[src/rtl/res_packer.sv]
// ============================================================================
// Module  : res_packer
// Brief   : Packs RES_WIDTH MAC results into DATA_WIDTH AXI-Stream words in
//           bursts. Optional stall counter: define RES_PACKER_STALL_CNT_EN.
// Revision: 1.0
// ============================================================================
`default_nettype none

module res_packer #(
   parameter int DATA_WIDTH   = 64,
   parameter int RES_WIDTH    = 16,
   parameter int BURST_LENGTH = 15
) (
   input  logic                      clk,
   input  logic                      rstn,
   input  logic                      start,
   input  logic [31:0]               nburst,
   input  logic [RES_WIDTH-1:0]      res_data,
   input  logic                      res_valid,
   output logic                      res_ready,
   output logic [DATA_WIDTH-1:0]     m_axis_tdata,
   output logic [DATA_WIDTH/8-1:0]   m_axis_tstrb,
   output logic                      m_axis_tvalid,
   output logic                      m_axis_tlast,
   input  logic                      m_axis_tready,
   output logic                      idle,
   output logic                      done
`ifdef RES_PACKER_STALL_CNT_EN
   ,output logic [31:0]              stall_cnt
`endif
);

   localparam int LANES  = DATA_WIDTH / RES_WIDTH;
   localparam int LANE_W = (LANES > 1) ? $clog2(LANES) : 1;
   localparam int PACK_W = (LANES - 1) * RES_WIDTH;
   localparam int BEAT_W = (BURST_LENGTH > 0) ? $clog2(BURST_LENGTH + 1) : 1;

   localparam logic [LANE_W-1:0] C_LAST_LANE = LANE_W'(LANES - 1);
   localparam logic [BEAT_W-1:0] C_LAST_BEAT = BEAT_W'(BURST_LENGTH);

   typedef enum logic [1:0] {
      ST_IDLE  = 2'd0,
      ST_PACK  = 2'd1,
      ST_DRAIN = 2'd2
   } state_t;

   state_t                  state_q, state_d;
   logic [31:0]             nburst_q, nburst_d;
   logic [LANE_W-1:0]       lane_q, lane_d;
   logic [PACK_W-1:0]       pack_q, pack_d;
   logic [DATA_WIDTH-1:0]   data_q, data_d;
   logic                    valid_q, valid_d;
   logic                    last_q, last_d;
   logic [BEAT_W-1:0]       beat_q, beat_d;
   logic [31:0]             burst_q, burst_d;
   logic                    done_q, done_d;

   logic w_out_pop;
   logic w_accept;

   assign w_out_pop = valid_q && m_axis_tready;
   // The completing lane needs the output register free (or emptying this cycle).
   assign res_ready = (state_q == ST_PACK) &&
                      !((lane_q == C_LAST_LANE) && valid_q && !m_axis_tready);
   assign w_accept  = res_valid && res_ready;

   always_comb begin
      state_d  = state_q;
      nburst_d = nburst_q;
      lane_d   = lane_q;
      pack_d   = pack_q;
      data_d   = data_q;
      valid_d  = valid_q;
      last_d   = last_q;
      beat_d   = beat_q;
      burst_d  = burst_q;
      done_d   = 1'b0;

      if (w_out_pop) begin
         valid_d = 1'b0;
         last_d  = 1'b0;
      end

      case (state_q)
         ST_IDLE: begin
            if (start) begin
               nburst_d = nburst;
               lane_d   = '0;
               pack_d   = '0;
               beat_d   = '0;
               burst_d  = '0;
               if (nburst == 32'd0) begin
                  done_d = 1'b1;
               end else begin
                  state_d = ST_PACK;
               end
            end
         end
         ST_PACK: begin
            if (w_accept) begin
               if (lane_q == C_LAST_LANE) begin
                  data_d  = {res_data, pack_q};
                  valid_d = 1'b1;
                  last_d  = (beat_q == C_LAST_BEAT);
                  lane_d  = '0;
                  pack_d  = '0;
                  if (beat_q == C_LAST_BEAT) begin
                     beat_d  = '0;
                     burst_d = burst_q + 32'd1;
                     if (burst_q == nburst_q - 32'd1) begin
                        state_d = ST_DRAIN;
                     end
                  end else begin
                     beat_d = beat_q + BEAT_W'(1);
                  end
               end else begin
                  for (int k = 0; k < LANES - 1; k++) begin
                     if (lane_q == LANE_W'(k)) begin
                        pack_d[k*RES_WIDTH +: RES_WIDTH] = res_data;
                     end
                  end
                  lane_d = lane_q + LANE_W'(1);
               end
            end
         end
         ST_DRAIN: begin
            // Only the final word can be pending here.
            if (w_out_pop && last_q) begin
               state_d = ST_IDLE;
               done_d  = 1'b1;
            end
         end
         default: state_d = ST_IDLE;
      endcase
   end

   always_ff @(posedge clk) begin
      if (!rstn) begin
         state_q  <= ST_IDLE;
         nburst_q <= '0;
         lane_q   <= '0;
         pack_q   <= '0;
         data_q   <= '0;
         valid_q  <= 1'b0;
         last_q   <= 1'b0;
         beat_q   <= '0;
         burst_q  <= '0;
         done_q   <= 1'b0;
      end else begin
         state_q  <= state_d;
         nburst_q <= nburst_d;
         lane_q   <= lane_d;
         pack_q   <= pack_d;
         data_q   <= data_d;
         valid_q  <= valid_d;
         last_q   <= last_d;
         beat_q   <= beat_d;
         burst_q  <= burst_d;
         done_q   <= done_d;
      end
   end

   assign m_axis_tdata  = data_q;
   assign m_axis_tstrb  = {(DATA_WIDTH/8){valid_q}};
   assign m_axis_tvalid = valid_q;
   assign m_axis_tlast  = last_q;
   assign idle          = (state_q == ST_IDLE);
   assign done          = done_q;

`ifdef RES_PACKER_STALL_CNT_EN
   logic [31:0] stall_q, stall_d;

   always_comb begin
      stall_d = stall_q;
      if ((state_q == ST_IDLE) && start) begin
         stall_d = '0;
      end else if ((state_q != ST_IDLE) && valid_q && !m_axis_tready &&
                   (stall_q != 32'hFFFF_FFFF)) begin
         stall_d = stall_q + 32'd1;
      end
   end

   always_ff @(posedge clk) begin
      if (!rstn) begin
         stall_q <= '0;
      end else begin
         stall_q <= stall_d;
      end
   end

   assign stall_cnt = stall_q;
`endif

endmodule

`default_nettype wire

[config.mk]
export PLATFORM = ihp-sg13g2
export DESIGN_NAME = res_packer
export DESIGN_NICKNAME = d
export VERILOG_FILES = /design/src/rtl/res_packer.sv
export SDC_FILE = /design/constraint.sdc
export NUM_CORES = 1
export LEC_CHECK = 0
export BUFFER_PORTS_ARGS = -buffer_cell sg13g2_buf_2
export CORE_AREA = 20 20 254 280
export DETAILED_ROUTE_END_ITERATION = 12
export DIE_AREA = 0 0 274 300
export GPL_TIMING_DRIVEN = 0
export SYNTH_ARGS = -nofsm -noshare
export SYNTH_HDL_FRONTEND = slang
export SYNTH_SLANG_ARGS = --single-unit
[constraint.sdc]
create_clock -name clk -period 3.4 [get_ports clk]
set_input_delay 0.17 -clock clk [delete_from_list [all_inputs] [get_ports clk]]
set_output_delay 0.17 -clock clk [all_outputs]
set_load 0.02 [all_outputs]
==> results of run 1 <==
flip-flops by register name, summed over array words and instances (netlist names):
name	count
lane_q	2
beat_q	4
done	1
nburst_q	32
m_axis_tdata	64
m_axis_tlast	1
state_q	2
burst_q	32
pack_q	48
m_axis_tvalid	1
through the flow:
stage          setup WS, ns  utilization (%)  cells  hold WS, ns
6_report               1.10             38.6   1625        0.116
5_1_grt               0.893             38.6   1625        0.142
3_3_place_gp           1.29             33.9   1456        0.287
3_5_place_dp           1.08             34.7   1522        0.290
4_1_cts                1.07             38.4   1618     0.000123
2_1_floorplan          1.71                -   1328        0.274
metal layers:
| metal | wire (um) | track usage [%] |
|---|---|---|
| Metal4 | 1400 | 0 |
| Metal5 | 0 | 0 |
| Metal3 | 18600 | 10.7 |
| Metal2 | 23900 | 18.3 |
worst max-delay path by stage:
stage / end / startpoint
floorplan: burst_q[31]$_SDFFE_PN0P_ / burst_q[7]$_SDFFE_PN0P_
global placement: state_q[0]$_SDFFE_PN0P_ / nburst_q[0]$_SDFFE_PN0P_
detailed placement: burst_q[29]$_SDFFE_PN0P_ / state_q[0]$_SDFFE_PN0P_
CTS: burst_q[29]$_SDFFE_PN0P_ / state_q[0]$_SDFFE_PN0P_
global route: burst_q[29]$_SDFFE_PN0P_ / state_q[0]$_SDFFE_PN0P_
finish: burst_q[29]$_SDFFE_PN0P_ / state_q[0]$_SDFFE_PN0P_
placed cells by master, fill, tap and decap left out:
master         netlist  final
dlygate4sd3_1        0     49
nand3b_1             8      8
a21o_1               6      6
and3_1               7      7
mux2_1              17     17
and4_1               4      4
xnor2_1             21     21
nor4_2               3      3
or2_1                6      6
mux2_2               1      1
a221oi_1             5      5
a22oi_1             12     12
o21ai_1             15     15
buf_4                3      3
buf_2               20    148
buf_8                8     41
xor2_1              21     21
nor2b_1             13     13
inv_1               16     21
and4_2               2      2
nand2_1            212    212
nor2_2               2      2
and2_1              12     12
nor3_1              19     19
nor2_1             123    123
nand3_1             76     76
buf_1               80    146
buf_16               0     16
nand2b_1            34     34
dfrbpq_1           187    187
or3_1                4      4
nand4_1             18     18
tiehi                1    187
or4_1                5      5
nor4_1              20     20
a21oi_2              1      1
a21oi_1            160    160
synthesized netlist by cell type, types with 3 or more instances:
cell,number,area (um2)
nand2_1,212,1540
dfrbpq_1,187,9160
a21oi_1,160,1450
nor2_1,123,893
buf_1,80,581
nand3_1,76,689
nand2b_1,34,308
xnor2_1,21,305
xor2_1,21,305
buf_2,20,181
nor4_1,20,218
nor3_1,19,172
nand4_1,18,196
mux2_1,17,308
inv_1,16,87.1
o21ai_1,15,136
nor2b_1,13,118
a22oi_1,12,130
and2_1,12,109
buf_8,8,189
nand3b_1,8,102
and3_1,7,88.9
a21o_1,6,76.2
or2_1,6,54.4
a221oi_1,5,72.6
or4_1,5,72.6
and4_1,4,58.1
or3_1,4,50.8
buf_4,3,43.5
nor4_2,3,65.3
kinds of logic (layout without fill, tap and decap cells):
| group | after synthesis | in the layout | share of synthesized area [%] |
|---|---|---|---|
| AO/OA/AOI/OAI | 199 | 199 | 10.5 |
| multiplexers | 18 | 18 | 1.84 |
| XOR/XNOR | 42 | 42 | 3.41 |
| flip-flops | 187 | 187 | 51.3 |
| buffers and inverters | 127 | 424 | 6.06 |
| AND/OR/NAND/NOR | 568 | 568 | 26.8 |
| other | 1 | 187 | 0.0406 |
power by group through the flow:
stage               combinational (mW)  clock (mW)  sequential [mW]
floorplan                        0.270           0             3.09
finish                           0.458        2.12             3.07
global placement                 0.381           0             3.10
CTS                              0.450        2.13             3.07
detailed placement               0.418           0             3.10
global route                     0.507        2.23             3.07
final cells by class:
type | instances | area share (%)
Inverter | 16 | 0.376
Buffer | 111 | 4.29
Sequential cell | 187 | 39.5
Multi-Input combinational cell | 827 | 32.8
Clock buffer | 49 | 6.49
Timing Repair Buffer | 243 | 10.5
Clock inverter | 5 | 0.117
Tie cell | 187 | 5.86
worst register-to-register path: cells and delay by family (launching register included):
kind | cells | stage delay [ns]
compound gates | 2 | 0.26
buf+inv | 9 | 1.41
flops | 1 | 0.18
simple gates | 3 | 0.33
timing repair:
action / 4_1_cts / 5_1_grt
resized for setup: 0 / 0
hold buffers: 42 / 7
endpoints found under the hold margin: 49 / 8
==> results_dict.tcl, run 1 <==
set metrics [dict create \
    clockBufferDepth 3 \
    p_switching_mw 1.01 \
    setup_violations 0 \
    ant_nets 0 \
    cap_violations 0 \
    drive_above_1_share_pct 13.4 \
    finalCriticalPeriod_ns 2.30 \
    initial_core_util_pct 29.7 \
    clockPowerShare_pct 37.5 \
    core_area_mm2 0.0601 \
    track_usage_pct 7.04 \
    p_sw_share_pct 17.9 \
    overflow 0 \
    cts_made_buffers 49 \
    combPwrFrac_pct 8.1 \
    grt_pass1_vias 9146 \
    critical-path-max-stage-delay_ns 0.19 \
    final_area_mm2 0.0232 \
    post_drt_via_cell_ratio 5.53 \
    slowest_stage "buf_1" \
    r2r-end "burst_q[29]$_SDFFE_PN0P_" \
    synthCells 1142 \
    worst_pin_slew_ns 0.506 \
    synth_warnings 1 \
    crit_required_ns 3.64 \
    gp_congestion 0.541 \
    ios 130 \
    crit_path_max_fanout 8 \
    power_frac_seq_pct 54.4 \
    critPathLaunchType "flip-flop" \
    antenna_found_initial 0 \
    status "complete, but fails checks" \
    crit_chain "buf_2 -> buf_1 -> inv_1 -> nor2_1 -> a21oi_1 -> nand3_1 -> buf_2 -> buf_1 -> buf_2 -> buf_1 -> buf_1 -> buf_1 -> a22oi_1 -> nor2_1" \
    crit_top_cell "buf_1" \
    ir_drop_mv 5.22 \
    arrival_ns 2.55 \
    antenna_cells 0 \
    rrSetupSlack_ns 1.10 \
    cp-end-kind "flip-flop" \
    clock_latency_ns 0.39 \
    path_buf_inv 9 \
    cellPowerDensity_mw_per_mm2 244 \
    fp.dieW_um 274 \
    via_count 8992 \
    cts.sinks 187 \
    dp_hpwl_um 35800 \
    synth_cell_types 35 \
    grt_pass1_wl_um 66300 \
    grt_max_degree 17 \
    cts_root_buf "buf_8" \
    setup_tns_ns 0 \
    violations "max-fanout violations" \
    cts_max_level 5 \
    fmax_mhz 435 \
    die_area_mm2 0.0822 \
    netlist_area_mm2 0.0179 \
    drt_drc_violations_left 0 \
    drt_wl_total_um 43900 \
    drv_fanout 1 \
    portBuffers 128 \
    hold_start "rstn" \
    worstHoldPathCells 4 \
    multi_input_area_mm2 0.00761 \
    leakage_nw 2430 \
    rr_worst_depth 14 \
    synth_ff_type "dfrbpq_1" \
    routedWlPerCell_um 27.0 \
    taps 0 \
    post-cts-setup-buffers 0 \
    ys_ff_latch 187 \
    drt_pass1_iterations 5 \
    slew_violations 0 \
    p_int_mw 4.63 \
    clkTransAtPathRegs_ns 0.03 \
    path_delay_family "buffers and inverters" \
    seqCellArea_mm2 0.00916 \
    placed_area_mm2 0.0208 \
    syn2layout_area_growth_pct 29.8 \
    reg2reg_from "state_q[0]$_SDFFE_PN0P_" \
    final_nets 1675 \
    hold_path.class "input port to flip-flop" \
    path_depth 14 \
    max_slew_margin_pct 79.8 \
    yosysSeqAreaShare_pct 51.3 \
    syn_avg_cell_area_um2 15.6 \
    critPathKind "flip-flop to flip-flop" \
    nFillCells 3769 \
    rsz0062_at_grt "no" \
    rows 68 \
    fin_crit_sh_pct 67.7 \
    hold_path_end "beat_q[3]$_SDFFE_PN0P_" \
    p_total_mw 5.65 \
    hold_viol_final 0 \
    first_iter_violations 483 \
    skew_ns 0.0244 \
    cts_tree "built" \
    die_y_um 300 \
]
Power figures use the tool's default switching activity.
==> run 2: changes to the inputs <==
==> constraint.sdc (replaced) <==
create_clock -name clk -period 1.9 [get_ports clk]
set_input_delay 0.095 -clock clk [delete_from_list [all_inputs] [get_ports clk]]
set_output_delay 0.095 -clock clk [all_outputs]
set_load 0.02 [all_outputs]
==> results_dict.tcl, run 2 (synthesized netlist as in run 1, its figures left out) <==
set metrics [dict create \
    drt_pass1_iterations 7 \
    drive_above_1_share_pct 15.6 \
    clockPowerShare_pct 37.2 \
    clockBufferDepth 3 \
    crit_required_ns 2.15 \
    routedWlPerCell_um 26.9 \
    fp.dieW_um 274 \
    p_switching_mw 1.82 \
    cts_made_buffers 49 \
    slew_violations 0 \
    first_iter_violations 486 \
    rsz0062_at_grt "yes" \
    hold_path.class "input port to flip-flop" \
    ir_drop_mv 9.20 \
    finalWorstSetupSlack_ns -0.0145 \
    dr_wl_metal3_um 18600 \
    arrival_ns 2.17 \
    drv_fanout 1 \
    post_drt_via_cell_ratio 5.56 \
    critPathLaunchType "flip-flop" \
    grt_pass1_vias 9191 \
    nFillCells 3751 \
    grt_max_degree 17 \
    via_count 9118 \
    largest_reg_flops 64 \
    drt_wl_total_um 44200 \
    fmax_mhz 522 \
    antenna_cells 0 \
    p_int_mw 8.32 \
    hold_start "rstn" \
    worst_pin_slew_ns 0.567 \
    track_usage_pct 7.07 \
    finalCriticalPeriod_ns 1.91 \
    final_common_cell "nand2_1" \
    routedLengthmetal2_um 24000 \
    portBuffers 128 \
    cts.sinks 187 \
    die_y_um 300 \
    gp_congestion 0.541 \
    final_nets 1690 \
    cellPowerDensity_mw_per_mm2 432 \
    crit_path_start "nburst_q[6]$_SDFFE_PN0P_" \
    violations "max-fanout violations, negative setup slack" \
    clkTransAtPathRegs_ns 0.03 \
    final_cell_mix "nand2_1 (212), tiehi (187), dfrbpq_1 (177), a21oi_1 (159), buf_2 (157)" \
    p_sw_share_pct 17.9 \
    preCtsSetupSlack_ns -0.421 \
    drt_drc_violations_left 0 \
    setup_violations 1 \
    ios 130 \
    leakage_nw 2420 \
    initial_core_util_pct 29.7 \
    p_total_mw 10.1 \
    skew_ns 0.0251 \
    cp-end-kind "flip-flop" \
    grt_pass1_wl_um 66600 \
    clock_latency_ns 0.39 \
    dr_wl_metal4_um 1520 \
    core_area_mm2 0.0601 \
    die_area_mm2 0.0822 \
    power_frac_seq_pct 54.3 \
    cts_tree "built" \
    critPathKind "flip-flop to flip-flop" \
    reg2reg_from "nburst_q[6]$_SDFFE_PN0P_" \
    cts_root_buf "buf_8" \
    overflow 0 \
    crit_path_max_fanout 6 \
    rows 68 \
    taps 0 \
    cts_max_level 5 \
    max_slew_margin_pct 77.4 \
    syn2layout_area_growth_pct 31.5 \
    dp_hpwl_um 35800 \
    ant_nets 0 \
    hold_ws_ns 0.0386 \
    status "complete, but fails checks" \
    antenna_found_initial 0 \
    fin_crit_sh_pct 101 \
    combPwrFrac_pct 8.5 \
    hold_viol_final 0 \
    cap_violations 0 \
]
## run 2: changes by cell type in the layout (fill, tap and decap cells not counted), moves of 3 or more
cell      previous run  this run
dfrbpq_2             0        10
nor4_2               3         9
dfrbpq_1           187       177
nor2_2               2         5
nor2_1             123       120
buf_4                3         9
buf_2              148       157
nor4_1              20        14
## run 2: cell type report
class	instances	area, um2	share of cell area [%]
clock inverters	5	27.2	0.116
plain buffers	108	973	4.14
clock buffers	49	1500	6.41
tie cells	187	1360	5.78
flip-flops and latches	187	9180	39.1
repair buffers	261	2650	11.3
inverters	16	88.9	0.379
multi-input cells	827	7700	32.8
## run 2: repair_timing
action,in CTS,in global routing
setup endpoints to repair,69,80
hold buffers,49,0
setup buffers,7,12
pin swaps,5,12
gates resized for setup,13,28
endpoints found under the hold margin,71,0
## run 2: power by group through the flow
| stage | Clock, mW | Sequential (mW) | Combinational [mW] |
|---|---|---|---|
| 3_3_place_gp | 0 | 5.54 | 0.681 |
| 2_1_floorplan | 0 | 5.53 | 0.483 |
| 5_1_grt | 3.99 | 5.51 | 0.942 |
| 3_5_place_dp | 0 | 5.55 | 0.747 |
| 4_1_cts | 3.82 | 5.50 | 0.831 |
| 6_report | 3.78 | 5.50 | 0.858 |
## run 2: stage by stage
stage,utilization [%],TNS (ns),cell area (um2),std cells
after floorplan,-,0,19200,1328
final,39.1,-0.0145,23500,1640
after CTS,38.8,0,23300,1632
after detailed placement,34.7,-7.29,20800,1522
after global routing,39.1,-0.121,23500,1640
after global placement,33.9,-0.413,20400,1456
## run 2: routing by layer
metal / part of all wire (%) / vias up / GRT usage, %
Metal1: - / 4796 / -
Metal2: 54 / 4098 / 18.4
Metal3: 42 / 222 / 10.7
Metal4: 3.4 / 2 / 0
Metal5: 0.11 / - / 0
## run 2: final timing paths
| check | to | slack [ns] | cells past startpoint |
|---|---|---|---|
| max reg2reg | state_q[0]$_SDFFE_PN0P_ | -0.01 | 10 |
| max | state_q[0]$_SDFFE_PN0P_ | -0.01 | 10 |
| min | beat_q[3]$_SDFFE_PN0P_ | 0.04 | 4 |
| min reg2reg | m_axis_tdata[50]$_SDFFE_PN0P_ | 0.30 | 2 |
## run 2: critical path: stages, from the launching register on
cell and delay, ns:
dfrbpq_1 0.17, buf_4 0.09, nor4_2 0.26, nand3_1 0.17, nor3_1 0.15, mux2_1 0.22
or4_1 0.23, nor4_2 0.16, nand4_1 0.13, buf_2 0.11, a21o_1 0.10
==> run 3: changes to the inputs <==
--- a/config.mk
+++ b/config.mk
@@ -6,9 +6,9 @@
 export NUM_CORES = 1
 export LEC_CHECK = 0
 export BUFFER_PORTS_ARGS = -buffer_cell sg13g2_buf_2
-export CORE_AREA = 20 20 254 280
+export CORE_AREA = 20 20 294 243
 export DETAILED_ROUTE_END_ITERATION = 12
-export DIE_AREA = 0 0 274 300
+export DIE_AREA = 0 0 314 263
 export GPL_TIMING_DRIVEN = 0
 export SYNTH_ARGS = -nofsm -noshare
 export SYNTH_HDL_FRONTEND = slang
==> constraint.sdc (replaced) <==
create_clock -name clk -period 2.15 [get_ports clk]
set_input_delay 0.1075 -clock clk [delete_from_list [all_inputs] [get_ports clk]]
set_output_delay 0.1075 -clock clk [all_outputs]
set_load 0.02 [all_outputs]
==> results_dict.tcl, run 3 (synthesized netlist as in run 1, its figures left out) <==
set metrics [dict create \
    path_delay_family "simple AND/OR/NAND/NOR gates" \
    cellPowerDensity_mw_per_mm2 385 \
    status "complete, but fails checks" \
    crit_chain "buf_1 -> nor4_1 -> nand4_1 -> buf_2 -> nor3_1 -> mux2_1 -> or4_1 -> nor4_1 -> nand4_1 -> buf_2 -> a21o_1" \
    final_nets 1679 \
    final_common_cell "nand2_1" \
    ir_drop_mv 17.3 \
    antenna_cells 0 \
    die_y_um 263 \
    overflow 0 \
    cts_max_level 5 \
    p_total_mw 8.95 \
    routedWlPerCell_um 27.0 \
    ios 130 \
    crit_path_start "nburst_q[4]$_SDFFE_PN0P_" \
    initial_core_util_pct 29.8 \
    violations "max-fanout violations" \
    max_slew_margin_pct 85.3 \
    via_count 9077 \
    critPathLaunchType "flip-flop" \
    track_usage_pct 6.93 \
    worst_pin_slew_ns 0.368 \
    taps 0 \
    cp-end-kind "flip-flop" \
    path_depth 11 \
    reg2reg_from "nburst_q[4]$_SDFFE_PN0P_" \
    critical-path-max-stage-delay_ns 0.22 \
    hold_start "start" \
    slew_violations 0 \
    cts_tree "built" \
    first_iter_violations 417 \
    rrSetupSlack_ns 0.16 \
    hold_viol_final 0 \
    hold_path.class "input port to flip-flop" \
    p_sw_share_pct 18.0 \
    hold_path_end "nburst_q[9]$_SDFFE_PN0P_" \
    power_frac_seq_pct 54.3 \
    largest_reg_flops 64 \
    p_int_mw 7.33 \
    dp_hpwl_um 34500 \
    combPwrFrac_pct 8.2 \
    gp_congestion 0.510 \
    grt_pass1_wl_um 65800 \
    post_drt_via_cell_ratio 5.57 \
    critPathKind "flip-flop to flip-flop" \
    rr_worst_depth 11 \
    slowest_stage "mux2_1" \
    hold_ws_ns 0.0755 \
    leakage_nw 2410 \
    grt_pass1_vias 9363 \
    path_buf_inv 3 \
    clockPowerShare_pct 37.5 \
    ant_nets 0 \
    drt_pass1_iterations 5 \
    rsz0062_at_grt "no" \
    die_area_mm2 0.0826 \
    r2r-end "state_q[0]$_SDFFE_PN0P_" \
    fp.dieW_um 314 \
    antenna_found_initial 0 \
    clkTransAtPathRegs_ns 0.03 \
    syn2layout_area_growth_pct 30.1 \
    arrival_ns 2.24 \
    final_core_util_pct 38.7 \
    drt_drc_violations_left 0 \
    grt_max_degree 17 \
    final_cell_mix "nand2_1 (212), dfrbpq_1 (187), tiehi (187), a21oi_1 (160), buf_2 (153)" \
    drive_above_1_share_pct 13.9 \
    fmax_mhz 504 \
    clock_latency_ns 0.38 \
    rows 58 \
    setup_violations 0 \
    crit_required_ns 2.40 \
    clockBufferDepth 3 \
    cts_root_buf "buf_8" \
    p_switching_mw 1.61 \
    core_area_mm2 0.0600 \
    fin_crit_sh_pct 92.4 \
    setup_tns_ns 0 \
    cts_made_buffers 49 \
    cts.sinks 187 \
    crit_path_max_fanout 7 \
    worstHoldPathCells 3 \
    cap_violations 0 \
    skew_ns 0.0210 \
    drv_fanout 1 \
    drt_wl_total_um 44100 \
    finalCriticalPeriod_ns 1.99 \
    portBuffers 128 \
]
## run 3: changes by cell type in the layout (fill, tap and decap cells not counted), sizes merged
cell | previous run | this run
buf | 369 | 358
## run 3: layout make-up
cell class                 instances  area [um2]
inverter                          16        88.9
buffer                           111         994
sequential                       187        9160
clock inverter                     5        27.2
tie                              187        1360
clock buffer                      49        1500
fill                            3761       36700
multi-input combinational        827        7620
timing repair buffer             247        2490
## run 3: metrics by stage
step	area, um2	setup slack [ns]	std cells
after floorplan	19200	0.459	1328
after global placement	20400	0.0321	1456
after detailed placement	20800	-0.259	1521
after CTS	23200	0.0351	1624
after global routing	23200	0.00191	1629
final	23200	0.164	1629
## run 3: worst min-delay path, delay by kind of cell
kind / cells / cell delay [ns]
AO/OA/AOI/OAI: 1 / 0.06
buffers and inverters: 1 / 0.14
AND/OR/NAND/NOR: 1 / 0.09
## run 3: timing repair
action	in CTS	in global routing
pin swaps	0	3
setup endpoints to repair	10	28
setup buffers	0	4
hold buffers	49	0
hold endpoints to repair	66	0
gates resized for setup	4	5
## run 3: power groups by stage
stage               Sequential, mW  Clock [mW]  Combinational, mW
floorplan                     4.88           0              0.427
global placement              4.90           0              0.604
detailed placement            4.90           0              0.658
CTS                           4.86        3.39              0.718
global route                  4.86        3.54              0.811
finish                        4.86        3.35              0.737
## run 3: worst max path at each step
stage | endpoint | slack, ns
after CTS | state_q[0]$_SDFFE_PN0P_ | 0.04
after detailed placement | burst_q[28]$_SDFFE_PN0P_ | -0.26
after global routing | state_q[1]$_SDFFE_PN0P_ | 0.002
after floorplan | burst_q[31]$_SDFFE_PN0P_ | 0.46
final | state_q[0]$_SDFFE_PN0P_ | 0.16
after global placement | state_q[0]$_SDFFE_PN0P_ | 0.03
## run 3: routing by layer
metal   vias to the layer above  routed length [um]  global-route usage (%)
Metal5                        -                   4                       0
Metal3                      172               20200                    11.7
Metal4                        2                1240                   0.114
Metal1                     4760                   -                       -
Metal2                     4143               22600                    16.5
